## src/rtl/anti_theft_core_n.sv

```systemverilog
// Parametrised anti-theft controller: arming/alarm FSM, time bank, seconds tick and countdown.
// Define ANTI_THEFT_SIREN_PULSE_EN to make the siren chirp on each tick while the alarm sounds.
module anti_theft_core_n #(
  parameter int NUM_DOORS       = 2,
  parameter int TIME_W          = 4,
  parameter int TICKS_PER_SEC   = 25000000,
  parameter int DEF_T_ARM       = 6,
  parameter int DEF_T_DRIVER    = 8,
  parameter int DEF_T_PASSENGER = 15,
  parameter int DEF_T_ALARM     = 10
) (
  input  logic                 clk,
  input  logic                 rst,
  input  logic                 ignition,
  input  logic [NUM_DOORS-1:0] doors,
  input  logic                 reprogram,
  input  logic [1:0]           param_sel,
  input  logic [TIME_W-1:0]    param_value,
  output logic                 siren,
  output logic                 status_led,
  output logic [2:0]           state_out,
  output logic [TIME_W-1:0]    count_out,
  output logic [NUM_DOORS-1:0] door_latched
);

  localparam int TICK_W = (TICKS_PER_SEC > 2) ? $clog2(TICKS_PER_SEC) : 1;
  localparam logic [TICK_W-1:0] TICK_LAST = TICK_W'(TICKS_PER_SEC - 1);

  typedef enum logic [2:0] {
    S_ARMED       = 3'd0,
    S_TRIGGERED   = 3'd1,
    S_SOUND_ALARM = 3'd2,
    S_DISARMED    = 3'd3,
    S_WAIT_OPEN   = 3'd4,
    S_WAIT_CLOSE  = 3'd5,
    S_ARM_DELAY   = 3'd6
  } state_t;

  state_t                state_q, state_d;
  logic                  rp_q, rp_edge;
  logic [TIME_W-1:0]     bank_q [4];
  logic [TICK_W-1:0]     tick_cnt_q, tick_cnt_d;
  logic                  tick;
  logic [TIME_W-1:0]     cnt_q, cnt_d;
  logic                  run_q, run_d, expired;
  logic                  start, stop, latch_en;
  logic [TIME_W-1:0]     load_val;
  logic [NUM_DOORS-1:0]  latch_q;
  logic                  led_q, led_d, siren_q, siren_d;
  logic                  any_door;

  assign rp_edge  = reprogram & ~rp_q;
  assign any_door = |doors;
  assign tick     = (tick_cnt_q == TICK_LAST);
  assign expired  = run_q & (cnt_q == '0);

  // Time-parameter bank: written once per rising edge of reprogram
  always_ff @(posedge clk) begin
    if (rst) begin
      rp_q      <= 1'b0;
      bank_q[0] <= TIME_W'(DEF_T_ARM);
      bank_q[1] <= TIME_W'(DEF_T_DRIVER);
      bank_q[2] <= TIME_W'(DEF_T_PASSENGER);
      bank_q[3] <= TIME_W'(DEF_T_ALARM);
    end else begin
      rp_q <= reprogram;
      if (rp_edge) bank_q[param_sel] <= param_value;
    end
  end

  always_ff @(posedge clk) begin
    if (rst) state_q <= S_ARMED;
    else     state_q <= state_d;
  end

  always_comb begin
    state_d  = state_q;
    start    = 1'b0;
    stop     = 1'b0;
    latch_en = 1'b0;
    load_val = '0;
    if (rp_edge) begin
      state_d = S_ARMED;
      stop    = 1'b1;
    end else if (ignition) begin
      state_d = S_DISARMED;
      stop    = 1'b1;
    end else begin
      case (state_q)
        S_ARMED: if (any_door) begin
          state_d  = S_TRIGGERED;
          latch_en = 1'b1;
          start    = 1'b1;
          load_val = doors[0] ? bank_q[1] : bank_q[2];
        end
        S_TRIGGERED: if (expired) begin
          state_d  = S_SOUND_ALARM;
          start    = 1'b1;
          load_val = bank_q[3];
        end
        // An open door keeps the alarm time topped up until every door closes
        S_SOUND_ALARM: begin
          if (any_door) begin
            start    = 1'b1;
            load_val = bank_q[3];
          end else if (expired) begin
            state_d = S_ARMED;
          end
        end
        S_DISARMED:  state_d = S_WAIT_OPEN;
        S_WAIT_OPEN: if (any_door) state_d = S_WAIT_CLOSE;
        S_WAIT_CLOSE: if (!any_door) begin
          state_d  = S_ARM_DELAY;
          start    = 1'b1;
          load_val = bank_q[0];
        end
        S_ARM_DELAY: begin
          if (any_door) begin
            state_d = S_WAIT_CLOSE;
            stop    = 1'b1;
          end else if (expired) begin
            state_d = S_ARMED;
          end
        end
        default: state_d = S_ARMED;
      endcase
    end
  end

  // Countdown and tick divider; a start realigns the divider so the first second is full length
  always_comb begin
    cnt_d      = cnt_q;
    run_d      = run_q;
    tick_cnt_d = tick ? '0 : tick_cnt_q + TICK_W'(1);
    if (stop) begin
      cnt_d = '0;
      run_d = 1'b0;
    end else if (start) begin
      cnt_d      = load_val;
      run_d      = 1'b1;
      tick_cnt_d = '0;
    end else if (run_q) begin
      if (cnt_q == '0) run_d = 1'b0;
      else if (tick)   cnt_d = cnt_q - TIME_W'(1);
    end
  end

  always_comb begin
    led_d   = 1'b0;
    siren_d = 1'b0;
    case (state_d)
      S_ARMED:     led_d = (state_q != S_ARMED) ? 1'b0 : (tick ? ~led_q : led_q);
      S_TRIGGERED: led_d = 1'b1;
      S_SOUND_ALARM: begin
        led_d = 1'b1;
`ifdef ANTI_THEFT_SIREN_PULSE_EN
        siren_d = (state_q != S_SOUND_ALARM) ? 1'b1 : (tick ? ~siren_q : siren_q);
`else
        siren_d = 1'b1;
`endif
      end
      default: ;
    endcase
  end

  always_ff @(posedge clk) begin
    if (rst) begin
      tick_cnt_q <= '0;
      cnt_q      <= '0;
      run_q      <= 1'b0;
      latch_q    <= '0;
      led_q      <= 1'b0;
      siren_q    <= 1'b0;
    end else begin
      tick_cnt_q <= tick_cnt_d;
      cnt_q      <= cnt_d;
      run_q      <= run_d;
      led_q      <= led_d;
      siren_q    <= siren_d;
      if (latch_en) latch_q <= doors;
    end
  end

  assign state_out    = state_q;
  assign count_out    = cnt_q;
  assign siren        = siren_q;
  assign status_led   = led_q;
  assign door_latched = latch_q;

endmodule

```

## config.mk

```make
export PLATFORM = asap7
export DESIGN_NAME = anti_theft_core_n
export DESIGN_NICKNAME = d
export VERILOG_FILES = /design/src/rtl/anti_theft_core_n.sv
export SDC_FILE = /design/constraint.sdc
export NUM_CORES = 1
export LEC_CHECK = 0
export ABC_AREA = 1
export BUFFER_PORTS_ARGS = -buffer_cell BUFx2_ASAP7_75t_R
export CAP_MARGIN = 20
export CORE_ASPECT_RATIO = 1.2
export CORE_MARGIN = 2
export CORE_UTILIZATION = 45
export CORNER = TC
export DETAILED_ROUTE_END_ITERATION = 8
export GPL_ROUTABILITY_DRIVEN = 0
export PLACE_DENSITY_LB_ADDON = 0.3
export SLEW_MARGIN = 25
export SYNTH_ARGS = -nofsm -noshare
export SYNTH_HDL_FRONTEND = slang
export SYNTH_SLANG_ARGS = --single-unit
```

## constraint.sdc

```tcl
# times in ps, capacitances in fF
create_clock -name clk -period 310 [get_ports clk]
set_input_delay 31 -clock clk [delete_from_list [all_inputs] [get_ports clk]]
set_output_delay 31 -clock clk [all_outputs]
set_load 0.5 [all_outputs]
```

==> results.py, run 1 <==
metrics = {
    "outcome": {
        "status": "finished, final reports clean",
    },
    "critical_path": {
        "path_cells": "INVx2, NAND2x1, NOR3x1, NOR2x1, AOI21x1, NOR2x2, NAND2x2, BUFx4f, NOR3x1",
        "cpMostUsedCell": "NOR3x1",
        "max_stage_delay_ps": 73,
        "critPathKind": "reg -> reg",
        "cp_max_fo": 6,
        "slowest_stage": "DFFHQNx1",
        "worst-endpoint-arrival_ps": 361,
        "worst_setup_path_start_kind": "register",
        "critPathRequiredTime_ps": 372,
        "cp-end-kind": "register",
    },
    "power": {
        "sw_frac_of_total_pct": 28.2,
        "internal_power_mw": 0.297,
        "seqPwrFrac_pct": 52.4,
        "ir_drop_v": 0.00251,
        "power_switching_mw": 0.117,
        "clkPwrFrac_pct": 30.4,
        "power_density_nw_per_um2": 7910,
        "p_total_mw": 0.414,
        "combPwrFrac_pct": 17.2,
        "total_leakage_power_nw": 43.9,
    },
    "timing": {
        "setup_tns_ps": 0,
        "layout_setup_ws_ps": 10.5,
        "finalCriticalPeriod_ps": 299,
        "fin_crit_sh_pct": 96.6,
        "fmax_mhz": 3340,
        "setup_viol": 0,
        "skew_ps": 8.03,
        "slew_viol_final": 0,
        "timing.slew.headroom_pct": 78.4,
        "worstMarginPinSlew_ps": 69.1,
        "holdWs_ps": 4.06,
        "finalHoldViolCount": 0,
    },
    "finish": {
        "final_area_sq_um": 52.3,
        "antennaDiodeCount": 0,
        "final.fill_count": 516,
        "area_growth_pct": 17.4,
        "drive_above_1_share_pct": 29.6,
        "fin_nets": 433,
    },
    "floorplan": {
        "rows": 39,
        "die_w_um": 13.1,
        "die_h_um": 14.9,
        "core_sq_um": 95.0,
        "dieArea_sq_um": 195,
        "initial_core_util_pct": 46.9,
        "ios": 23,
    },
    "drt": {
        "detail_route.wl_per_cell_um": 1.57,
        "dr.pass1.iters": 3,
        "vias_per_cell": 6.03,
        "vias": 3013,
        "drtIter0Drc": 76,
        "drc": 0,
        "routed_wl_um": 783,
        "ant_nets": 0,
        "dr_wl_m3_um": 411,
        "routed-wl-m4_um": 48,
        "wl_m2_um": 305,
    },
    "clock_tree": {
        "clk_latency_ps": 63,
        "cts_root_buf": "BUFx2",
        "clock_path_buffers": 2,
        "clock_sinks": 54,
        "clk_pin_slew_ps": 56,
        "cts_buffers": 5,
        "cts_tree": "done",
        "htreeDepth": 2,
    },
    "synthesis": {
        "yosysUniqueCellTypes": 30,
        "yosys_warnings": 1,
        "seq_area_frac_synth_pct": 35.4,
        "netlist_instances": 363,
        "netlist_area_sq_um": 44.5,
        "syn_avg_cell_area_sq_um": 0.123,
        "syn-num-nets": 375,
        "ys_seq_elements": 54,
    },
    "placed_design": {
        "post-place-ws_ps": 3.63,
        "io_buffers": 22,
        "placed_area_sq_um": 49.0,
        "place_hpwl_um": 632,
    },
    "grt": {
        "grt_first_pass_wirelength_um": 1310,
        "grt_overflow": 0,
        "track_usage_pct": 5.02,
        "grt_pass1_vias": 2963,
        "grt_start_max_net_pins": 19,
    },
    "worst_hold_path": {
        "hp-class": "in -> reg",
    },
    "flow_run": {
        "cap_violations": 0,
    },
}
-- critical path: cells and delay by family (launching register included) --
| family | cells | cell delay, ps |
|---|---|---|
| AOI/OAI and AO/OA | 1 | 37 |
| buffers and inverters | 2 | 54 |
| DFF | 1 | 73 |
| and+or+nand+nor | 6 | 130 |
-- Yosys cell counts --
library cell	count	share of area [%]
INVx8	1	0.33
BUFx12f	1	0.59
AOI211x1	1	0.39
DFFHQNx1	54	35
NOR3x1	7	2.5
AO21x1	13	2.6
NAND3x1	5	1.8
XNOR2x2	1	0.36
AO22x1	5	1.5
XOR2x2	9	3.2
AND3x1	28	5.5
AND2x2	19	3.7
OR4x1	1	0.23
NOR2x1	40	7.9
OR3x1	8	1.6
OA22x2	4	1.3
INVx6	1	0.26
OA21x2	12	2.8
INVx1	62	6.1
NOR2x2	4	1.3
INVx2	1	0.13
AOI21x1	18	4.7
AND4x1	6	1.4
OR2x2	1	0.20
AOI22x1	3	0.98
BUFx2	2	0.33
NAND2x1	34	6.7
OAI21x1	14	3.7
OAI22x1	4	1.3
NAND2x2	4	1.3
-- cells in the final DEF, fill, tap and decap left out, types with 7 or more instances in the layout --
| cell | Yosys | final |
|---|---|---|
| AOI21x1 | 18 | 18 |
| OA21x2 | 12 | 12 |
| XOR2x2 | 9 | 9 |
| OAI21x1 | 14 | 14 |
| AND3x1 | 28 | 27 |
| AND2x2 | 19 | 19 |
| NOR3x1 | 7 | 7 |
| INVx1 | 62 | 61 |
| OR3x1 | 8 | 8 |
| NAND2x1 | 34 | 33 |
| AO21x1 | 13 | 13 |
| DFFHQNx1 | 54 | 54 |
| BUFx3 | 0 | 17 |
| BUFx2 | 2 | 41 |
| NOR2x1 | 40 | 38 |
-- per-stage QoR --
stage	util, %	instances
3_5_place_dp	51.6	472
5_1_grt	55.0	500
2_1_floorplan	-	363
3_3_place_gp	51.6	472
6_report	55.0	500
4_1_cts	54.0	492
-- state kept, by name, indices dropped and copies added, names as in the netlist --
name	cells
tick_cnt_q	25
bank_q	16
count_out	4
state_out	3
door_latched	2
rp_q	1
run_q	1
siren	1
status_led	1
-- final cells by class --
type                            count  area [sq um]  share of cell area (%)
Multi-Input combinational cell    241          25.7                    49.2
Sequential cell                    54          15.7                    30.1
Timing Repair Buffer               54          4.23                    8.09
Inverter                           65          3.05                    5.83
Tap cell                           78          2.27                    4.35
Clock buffer                        6         0.802                    1.53
Clock inverter                      2         0.423                   0.809
-- repair_timing --
item | 4_1_cts | 5_1_grt
resized for setup | 3 | 4
setup endpoints to repair | 7 | 10
hold buffers | 11 | 3
endpoints found under the hold margin | 16 | 3
pin swaps | 2 | 4
setup buffers | 1 | 5
-- logic make-up after synthesis --
group	after synthesis	share of synthesized area [%]
and+or+nand+nor	157	34.1
AOI/OAI and AO/OA	74	19.2
buffers and inverters	68	7.73
DFF	54	35.4
xor gates and xnor gates	10	3.60
-- metal layers --
metal / vias to the layer above / GRT usage [%] / share of wire (%)
M1: 1288 / - / -
M2: 1610 / 10.8 / 39
M3: 98 / 10.6 / 52
M4: 17 / 1.42 / 6.1
M5: 0 / 1.43 / 2.2
M6: 0 / 0 / 0
M7: - / 0 / 0
-- path summary, 6_finish.rpt --
check | startpoint | endpoint | slack [ps] | depth (start not counted)
hold / removal | param_value[0] | bank_q[1][0]$_SDFFCE_PN0P_ | 4 | 3
setup / recovery | state_out[0]$_SDFF_PP0_ | tick_cnt_q[19]$_SDFF_PP0_ | 11 | 9
setup reg to reg | state_out[0]$_SDFF_PP0_ | tick_cnt_q[19]$_SDFF_PP0_ | 11 | 9
hold reg to reg | bank_q[3][1]$_DFFE_PP_ | bank_q[3][1]$_DFFE_PP_ | 52 | 1
-- power by group through the flow --
stage / Clock, mW / Sequential [mW] / Combinational [mW]
4_1_cts: 0.129 / 0.217 / 0.0693
6_report: 0.126 / 0.217 / 0.0713
3_3_place_gp: 0 / 0.226 / 0.0658
2_1_floorplan: 0 / 0.226 / 0.0508
3_5_place_dp: 0 / 0.226 / 0.0661
5_1_grt: 0.134 / 0.217 / 0.0751
(Power assumes the default switching activity.)
==> inputs of run 2 (changes only) <==
ABC_AREA = default   (was 1)
==> run 2 against run 1 <==
Net effect:
- clock-buffer cell count is the same
- sequential power barely moved
- setup slack worse by 4.8 ps
- cell count is 14% lower
- global-route usage decreased by 0.099 points
- worst hold slack improved by 1.1 ps
- combinational power decreased by 26%
- synthesized area decreased by 12%
- non-clock buffer count decreased by 2
- total power shrank 13%
- first-iteration DRC count shrank 26%
==> results.py, run 2 <==
metrics = {
    "synthesis": {
        "syn-num-nets": 318,
        "seq_area_frac_synth_pct": 40.3,
        "synth_compound_area_share_pct": 16.9,
        "yosysUniqueCellTypes": 32,
        "synth.most_common_cell": "DFFHQNx1",
        "ys_seq_elements": 54,
        "netlist_instances": 306,
        "netlist_area_sq_um": 39.1,
        "synth_commonest_cells": "DFFHQNx1, AND3x1, INVx1",
        "synth_xor_xnor_area_share_pct": 2.91,
        "syn_avg_cell_area_sq_um": 0.128,
        "synthFlopType": "DFFHQNx1",
        "synthSimpleGateAreaFrac_pct": 33.9,
        "synth_comb_area_leader": "simple AND/OR/NAND/NOR gates",
        "async_flop_share_pct": 0,
        "synth_adder_area_share_pct": 0.336,
        "yosys_warnings": 1,
        "synth_top_area_share_pct": 40.3,
        "yosysTopAreaCell": "DFFHQNx1",
        "synthTopCellsByArea": "DFFHQNx1, AND3x1, NAND2x1, OR3x1, OA21x2",
    },
    "floorplan": {
        "die_h_um": 14.2,
        "rows": 37,
        "dieArea_sq_um": 178,
        "initial_core_util_pct": 46.4,
        "ios": 23,
        "core_sq_um": 84.2,
        "die_w_um": 12.5,
    },
    "timing": {
        "skew_ps": 6.98,
        "finalCriticalPeriod_ps": 304,
        "rsz0062_at_grt": "yes",
        "holdWs_ps": 5.20,
        "fmax_mhz": 3290,
        "fin_crit_sh_pct": 98.2,
        "setup_tns_ps": 0,
        "layout_setup_ws_ps": 5.68,
        "worstMarginPinSlew_ps": 79.2,
        "setup_viol": 0,
        "finalHoldViolCount": 0,
        "timing.slew.headroom_pct": 75.2,
        "slew_viol_final": 0,
    },
    "critical_path": {
        "reg2reg_depth": 6,
        "cp-end-kind": "register",
        "path_cells": "OR5x1, OR4x1, OR4x1, OR3x1, NAND2x1, AND3x2",
        "cp_max_fo": 5,
        "r2r_start": "tick_cnt_q[4]$_SDFF_PP0_",
        "worst_setup_path_start_kind": "register",
        "critPathRequiredTime_ps": 358,
        "critPathBufInv": 0,
        "max_stage_delay_ps": 61,
        "cp.depth": 6,
        "slowest_stage": "DFFHQNx1",
        "timing.rr.end": "tick_cnt_q[22]$_SDFF_PP0_",
        "ff2ff_setup_slack_ps": 6,
        "worst-endpoint-arrival_ps": 352,
        "startpoint": "tick_cnt_q[4]$_SDFF_PP0_",
        "cpMostUsedCell": "OR4x1",
        "critPathKind": "reg -> reg",
        "critPathTopFamily": "simple AND/OR/NAND/NOR gates",
    },
    "clock_tree": {
        "clock_sinks": 54,
        "clk_pin_slew_ps": 51,
        "clk_latency_ps": 60,
        "cts_tree": "done",
        "clock_path_buffers": 2,
        "cts_root_buf": "BUFx2",
        "htreeDepth": 2,
        "cts_buffers": 5,
    },
    "finish": {
        "largest_reg_flops": 25,
        "layout_commonest_cell": "DFFHQNx1",
        "fin_nets": 366,
        "area_growth_pct": 15.9,
        "layout_common_cells": "DFFHQNx1, BUFx2, INVx1, AND3x1",
        "final_util_pct": 53.8,
        "final_area_sq_um": 45.3,
        "drive_above_1_share_pct": 34.6,
        "instances_no_fill": 429,
        "largest-register": "tick_cnt_q",
        "final.fill_count": 446,
        "antennaDiodeCount": 0,
    },
    "grt": {
        "grt_pass1_vias": 2657,
        "track_usage_pct": 4.92,
        "grt_first_pass_wirelength_um": 1150,
        "grt_overflow": 0,
        "grt_start_max_net_pins": 17,
    },
    "flow_run": {
        "cap_violations": 0,
    },
    "power": {
        "ir_drop_v": 0.00222,
        "total_leakage_power_nw": 42.2,
        "p_total_mw": 0.360,
        "power_density_nw_per_um2": 7940,
    },
    "drt": {
        "ant_nets": 0,
        "routed_wl_um": 711,
        "drc": 0,
        "detail_route.wl_per_cell_um": 1.66,
        "dr.pass1.iters": 4,
        "drtIter0Drc": 56,
        "vias_per_cell": 6.65,
        "vias": 2852,
    },
    "worst_hold_path": {
        "hp-class": "in -> reg",
        "holdPathStages": 3,
        "min_to": "bank_q[0][3]$_SDFFCE_PN0P_",
        "hold_start": "param_value[3]",
    },
    "placed_design": {
        "io_buffers": 22,
        "placed_area_sq_um": 44.0,
        "place_hpwl_um": 546,
        "dp.cells": 414,
        "post-place-ws_ps": 7.58,
    },
    "outcome": {
        "status": "finished, final reports clean",
    },
}
-- run 2: changes by cell type after synthesis, sizes merged, moves of 5 or more --
cell / before / now
AND3: 28 / 33
AOI21: 18 / 2
OA211: 0 / 10
OR3: 8 / 20
AND5: 0 / 5
XOR2: 9 / 3
NAND2: 38 / 24
NOR3: 7 / 2
NOR2: 44 / 15
AO22: 5 / 0
BUF: 3 / 11
INV: 65 / 32
OR2: 1 / 9
-- run 2: area by class of cell --
cell class	instances	area, sq um	share of cell area, %
multi-input combinational	209	21.2	46.8
timing repair buffer	52	4.14	9.14
clock buffer	6	0.481	1.06
tap	74	2.16	4.76
clock inverter	2	0.146	0.322
sequential	54	15.7	34.8
inverter	32	1.40	3.09
-- run 2: how the worst max path moves through the flow --
stage | to | slack [ps]
after CTS | tick_cnt_q[14]$_SDFF_PP0_ | 3
after floorplan | tick_cnt_q[22]$_SDFF_PP0_ | -23
final | tick_cnt_q[22]$_SDFF_PP0_ | 6
after global routing | tick_cnt_q[22]$_SDFF_PP0_ | -4
after detailed placement | tick_cnt_q[14]$_SDFF_PP0_ | 8
after global placement | tick_cnt_q[14]$_SDFF_PP0_ | 11
-- run 2: logic make-up (layout without fill, tap and decap cells) --
kind of cell | Yosys count | after routing
AND/OR/NAND/NOR | 143 | 143
AO/OA/AOI/OAI | 58 | 58
flip-flops | 54 | 54
buffers and inverters | 43 | 92
XOR/XNOR | 7 | 7
adder cells (fa/ha/maj) | 1 | 1
-- run 2: power breakdown --
part / internal (mW) / leakage (nW) / total (mW) / switching, mW
registers: 0.212 / 11.9 / 0.216 / 0.00418
logic: 0.0264 / 29.7 / 0.0529 / 0.0265
clock network: 0.0252 / 0.631 / 0.0909 / 0.0657
total: 0.263 / 42.2 / 0.360 / 0.0964
-- run 2: repair_timing --
action / 4_1_cts / 5_1_grt
setup buffers: 0 / 1
hold endpoints to repair: 14 / 0
gates resized for setup: 0 / 1
hold buffers: 6 / 0
endpoints found under the setup margin: 0 / 2
-- run 2: per-layer routing --
metal	wire length, um	part of all wire, %	GRT usage, %	vias to the layer above
M6	0	0	0	0
M5	20	2.8	1.34	0
M2	277	39	10.4	1555
M3	357	50	10.3	111
M4	55	7.7	1.85	22
M1	-	-	-	1164
M7	0	0	0	-
-- run 2: worst min-delay path: stages --
cell    delay (ps)
BUFx2           15
BUFx2           20
AO21x1          21
==> inputs of run 3 (changes only) <==
PLACE_DENSITY = 0.65   (was default)
PLACE_DENSITY_LB_ADDON = default   (was 0.3)
==> run 3 against run 2 <==
Net effect:
- the run now ends with setup timing unresolved
- total power rose by 0.79%
- non-clock buffer count rose by 3
- core utilization rose by 0.28 points
- sequential power barely moved
- clock power rose by 1%
- clock-buffer cell count did not move
- setup slack got worse by 9.6 ps
- via count fell by 1.4%
- combinational power rose by 3%
==> results.py, run 3 (synthesized netlist as in run 2, its figures left out) <==
metrics = {
    "outcome": {
        "status": "complete, but fails checks",
        "violations": "setup timing",
    },
    "timing": {
        "layout_setup_ws_ps": -3.87,
        "fin_crit_sh_pct": 101,
        "slew_viol_final": 0,
        "skew_ps": 6.88,
        "rsz0062_at_grt": "yes",
        "worstMarginPinSlew_ps": 79.9,
        "finalHoldViolCount": 0,
        "timing.slew.headroom_pct": 75.0,
        "setup_viol": 2,
        "finalCriticalPeriod_ps": 314,
        "holdWs_ps": 4.13,
        "fmax_mhz": 3190,
    },
    "critical_path": {
        "critPathKind": "reg -> reg",
        "ff2ff_setup_slack_ps": -4,
        "startpoint": "tick_cnt_q[3]$_SDFF_PP0_",
        "critPathTopFamily": "simple AND/OR/NAND/NOR gates",
        "slowest_stage": "DFFHQNx1",
        "r2r_start": "tick_cnt_q[3]$_SDFF_PP0_",
        "worst-endpoint-arrival_ps": 363,
        "path_cells": "OR5x1, OR4x1, OR4x1, OR3x1, NAND2x1, AND3x2",
        "cp_max_fo": 6,
        "reg2reg_depth": 6,
        "cp-end-kind": "register",
        "timing.rr.end": "tick_cnt_q[22]$_SDFF_PP0_",
        "critPathRequiredTime_ps": 359,
        "max_stage_delay_ps": 62,
        "cpMostUsedCell": "OR4x1",
        "critPathBufInv": 0,
        "worst_setup_path_start_kind": "register",
    },
    "clock_tree": {
        "cts_root_buf": "BUFx2",
        "htreeDepth": 2,
        "clk_latency_ps": 61,
        "post_cts_resized": 0,
        "clock_sinks": 54,
        "cts_tree": "done",
        "clk_pin_slew_ps": 51,
        "clock_path_buffers": 2,
        "cts_buffers": 5,
    },
    "finish": {
        "drive_above_1_share_pct": 35.2,
        "layout_common_cells": "DFFHQNx1, BUFx2, INVx1, AND3x1, BUFx3",
        "instances_no_fill": 432,
        "fin_nets": 369,
        "area_growth_pct": 16.5,
        "largest-register": "tick_cnt_q",
        "antennaDiodeCount": 0,
        "final_area_sq_um": 45.5,
        "layout_commonest_cell": "DFFHQNx1",
        "largest_reg_flops": 25,
    },
    "power": {
        "clkPwrFrac_pct": 25.4,
        "internal_power_mw": 0.265,
        "p_total_mw": 0.363,
        "power_switching_mw": 0.0978,
        "seqPwrFrac_pct": 59.5,
        "total_leakage_power_nw": 42.3,
        "combPwrFrac_pct": 15.1,
        "power_density_nw_per_um2": 7960,
        "ir_drop_v": 0.00231,
        "sw_frac_of_total_pct": 27.0,
    },
    "floorplan": {
        "core_sq_um": 84.2,
        "dieArea_sq_um": 178,
        "initial_core_util_pct": 46.4,
        "rows": 37,
        "die_w_um": 12.5,
        "ios": 23,
        "die_h_um": 14.2,
    },
    "placed_design": {
        "placed_area_sq_um": 44.3,
        "place_hpwl_um": 539,
        "dp.cells": 416,
        "io_buffers": 22,
        "post-place-ws_ps": -0.489,
    },
    "worst_hold_path": {
        "min_to": "bank_q[2][0]$_SDFFCE_PN1P_",
        "hp-class": "in -> reg",
        "hold_start": "param_value[0]",
        "holdPathStages": 3,
    },
    "drt": {
        "drtIter0Drc": 76,
        "wl_m2_um": 305,
        "dr_wl_m3_um": 325,
        "drc": 0,
        "routed-wl-m4_um": 52,
        "detail_route.wl_per_cell_um": 1.63,
        "routed_wl_um": 704,
        "vias_per_cell": 6.51,
        "ant_nets": 0,
        "dr.pass1.iters": 3,
        "vias": 2813,
    },
    "grt": {
        "grt_start_max_net_pins": 17,
        "grt_overflow": 0,
        "grt_pass1_vias": 2509,
        "grt_first_pass_wirelength_um": 1140,
        "track_usage_pct": 4.90,
    },
    "flow_run": {
        "cap_violations": 0,
    },
}
[run 3: cell type report]
type / count / area (sq um)
sequential: 54 / 15.7
clock buffer: 6 / 0.481
fill: 429 / 38.6
tap: 74 / 2.16
clock inverter: 2 / 0.146
inverter: 32 / 1.40
timing repair buffer: 55 / 4.46
multi-input combinational: 209 / 21.1
[run 3: worst max path at each step]
stage / end / slack [ps] / depth (start not counted)
after floorplan: tick_cnt_q[22]$_SDFF_PP0_ / -23 / 6
after global placement: tick_cnt_q[22]$_SDFF_PP0_ / 1 / 6
final: tick_cnt_q[22]$_SDFF_PP0_ / -4 / 6
after detailed placement: tick_cnt_q[22]$_SDFF_PP0_ / -0.5 / 6
after global routing: tick_cnt_q[22]$_SDFF_PP0_ / -9 / 6
after CTS: tick_cnt_q[22]$_SDFF_PP0_ / -3 / 6
[run 3: worst register-to-register path, stage delays in order, from the launching register on]
cell      delay [ps]
DFFHQNx1          62
OR5x1             53
OR4x1             54
OR4x1             55
OR3x1             38
NAND2x1           13
AND3x2            29
[run 3: routing by layer]
layer  share of wire, %  global-route usage (%)  vias to the layer above
M7                    0                       0                        -
M1                    -                       -                     1169
M5                  3.0                    1.50                        0
M4                  7.4                    1.78                       19
M3                   46                    9.32                      107
M6                    0                       0                        0
M2                   43                    11.3                     1518
[run 3: repair_timing]
item | CTS | global route
pin swaps | 4 | 2
gates cloned | 0 | 0
hold buffers | 6 | 0
hold endpoints to repair | 14 | 0
setup buffers | 1 | 1
setup endpoints to repair | 2 | 4
[run 3: power groups by stage]
| stage | Clock, mW | Sequential, mW | Combinational [mW] |
|---|---|---|---|
| 4_1_cts | 0.0936 | 0.216 | 0.0550 |
| 6_report | 0.0920 | 0.216 | 0.0547 |
| 3_3_place_gp | 0 | 0.225 | 0.0535 |
| 5_1_grt | 0.0997 | 0.216 | 0.0579 |
| 2_1_floorplan | 0 | 0.225 | 0.0408 |
| 3_5_place_dp | 0 | 0.225 | 0.0537 |
[run 3: through the flow]
stage / setup TNS, ps / util [%]
3_5_place_dp: -0.489 / 52.6
6_report: -4.23 / 54.1
4_1_cts: -3.38 / 54.0
2_1_floorplan: -71.0 / -
3_3_place_gp: 0 / 52.6
5_1_grt: -16.5 / 54.1
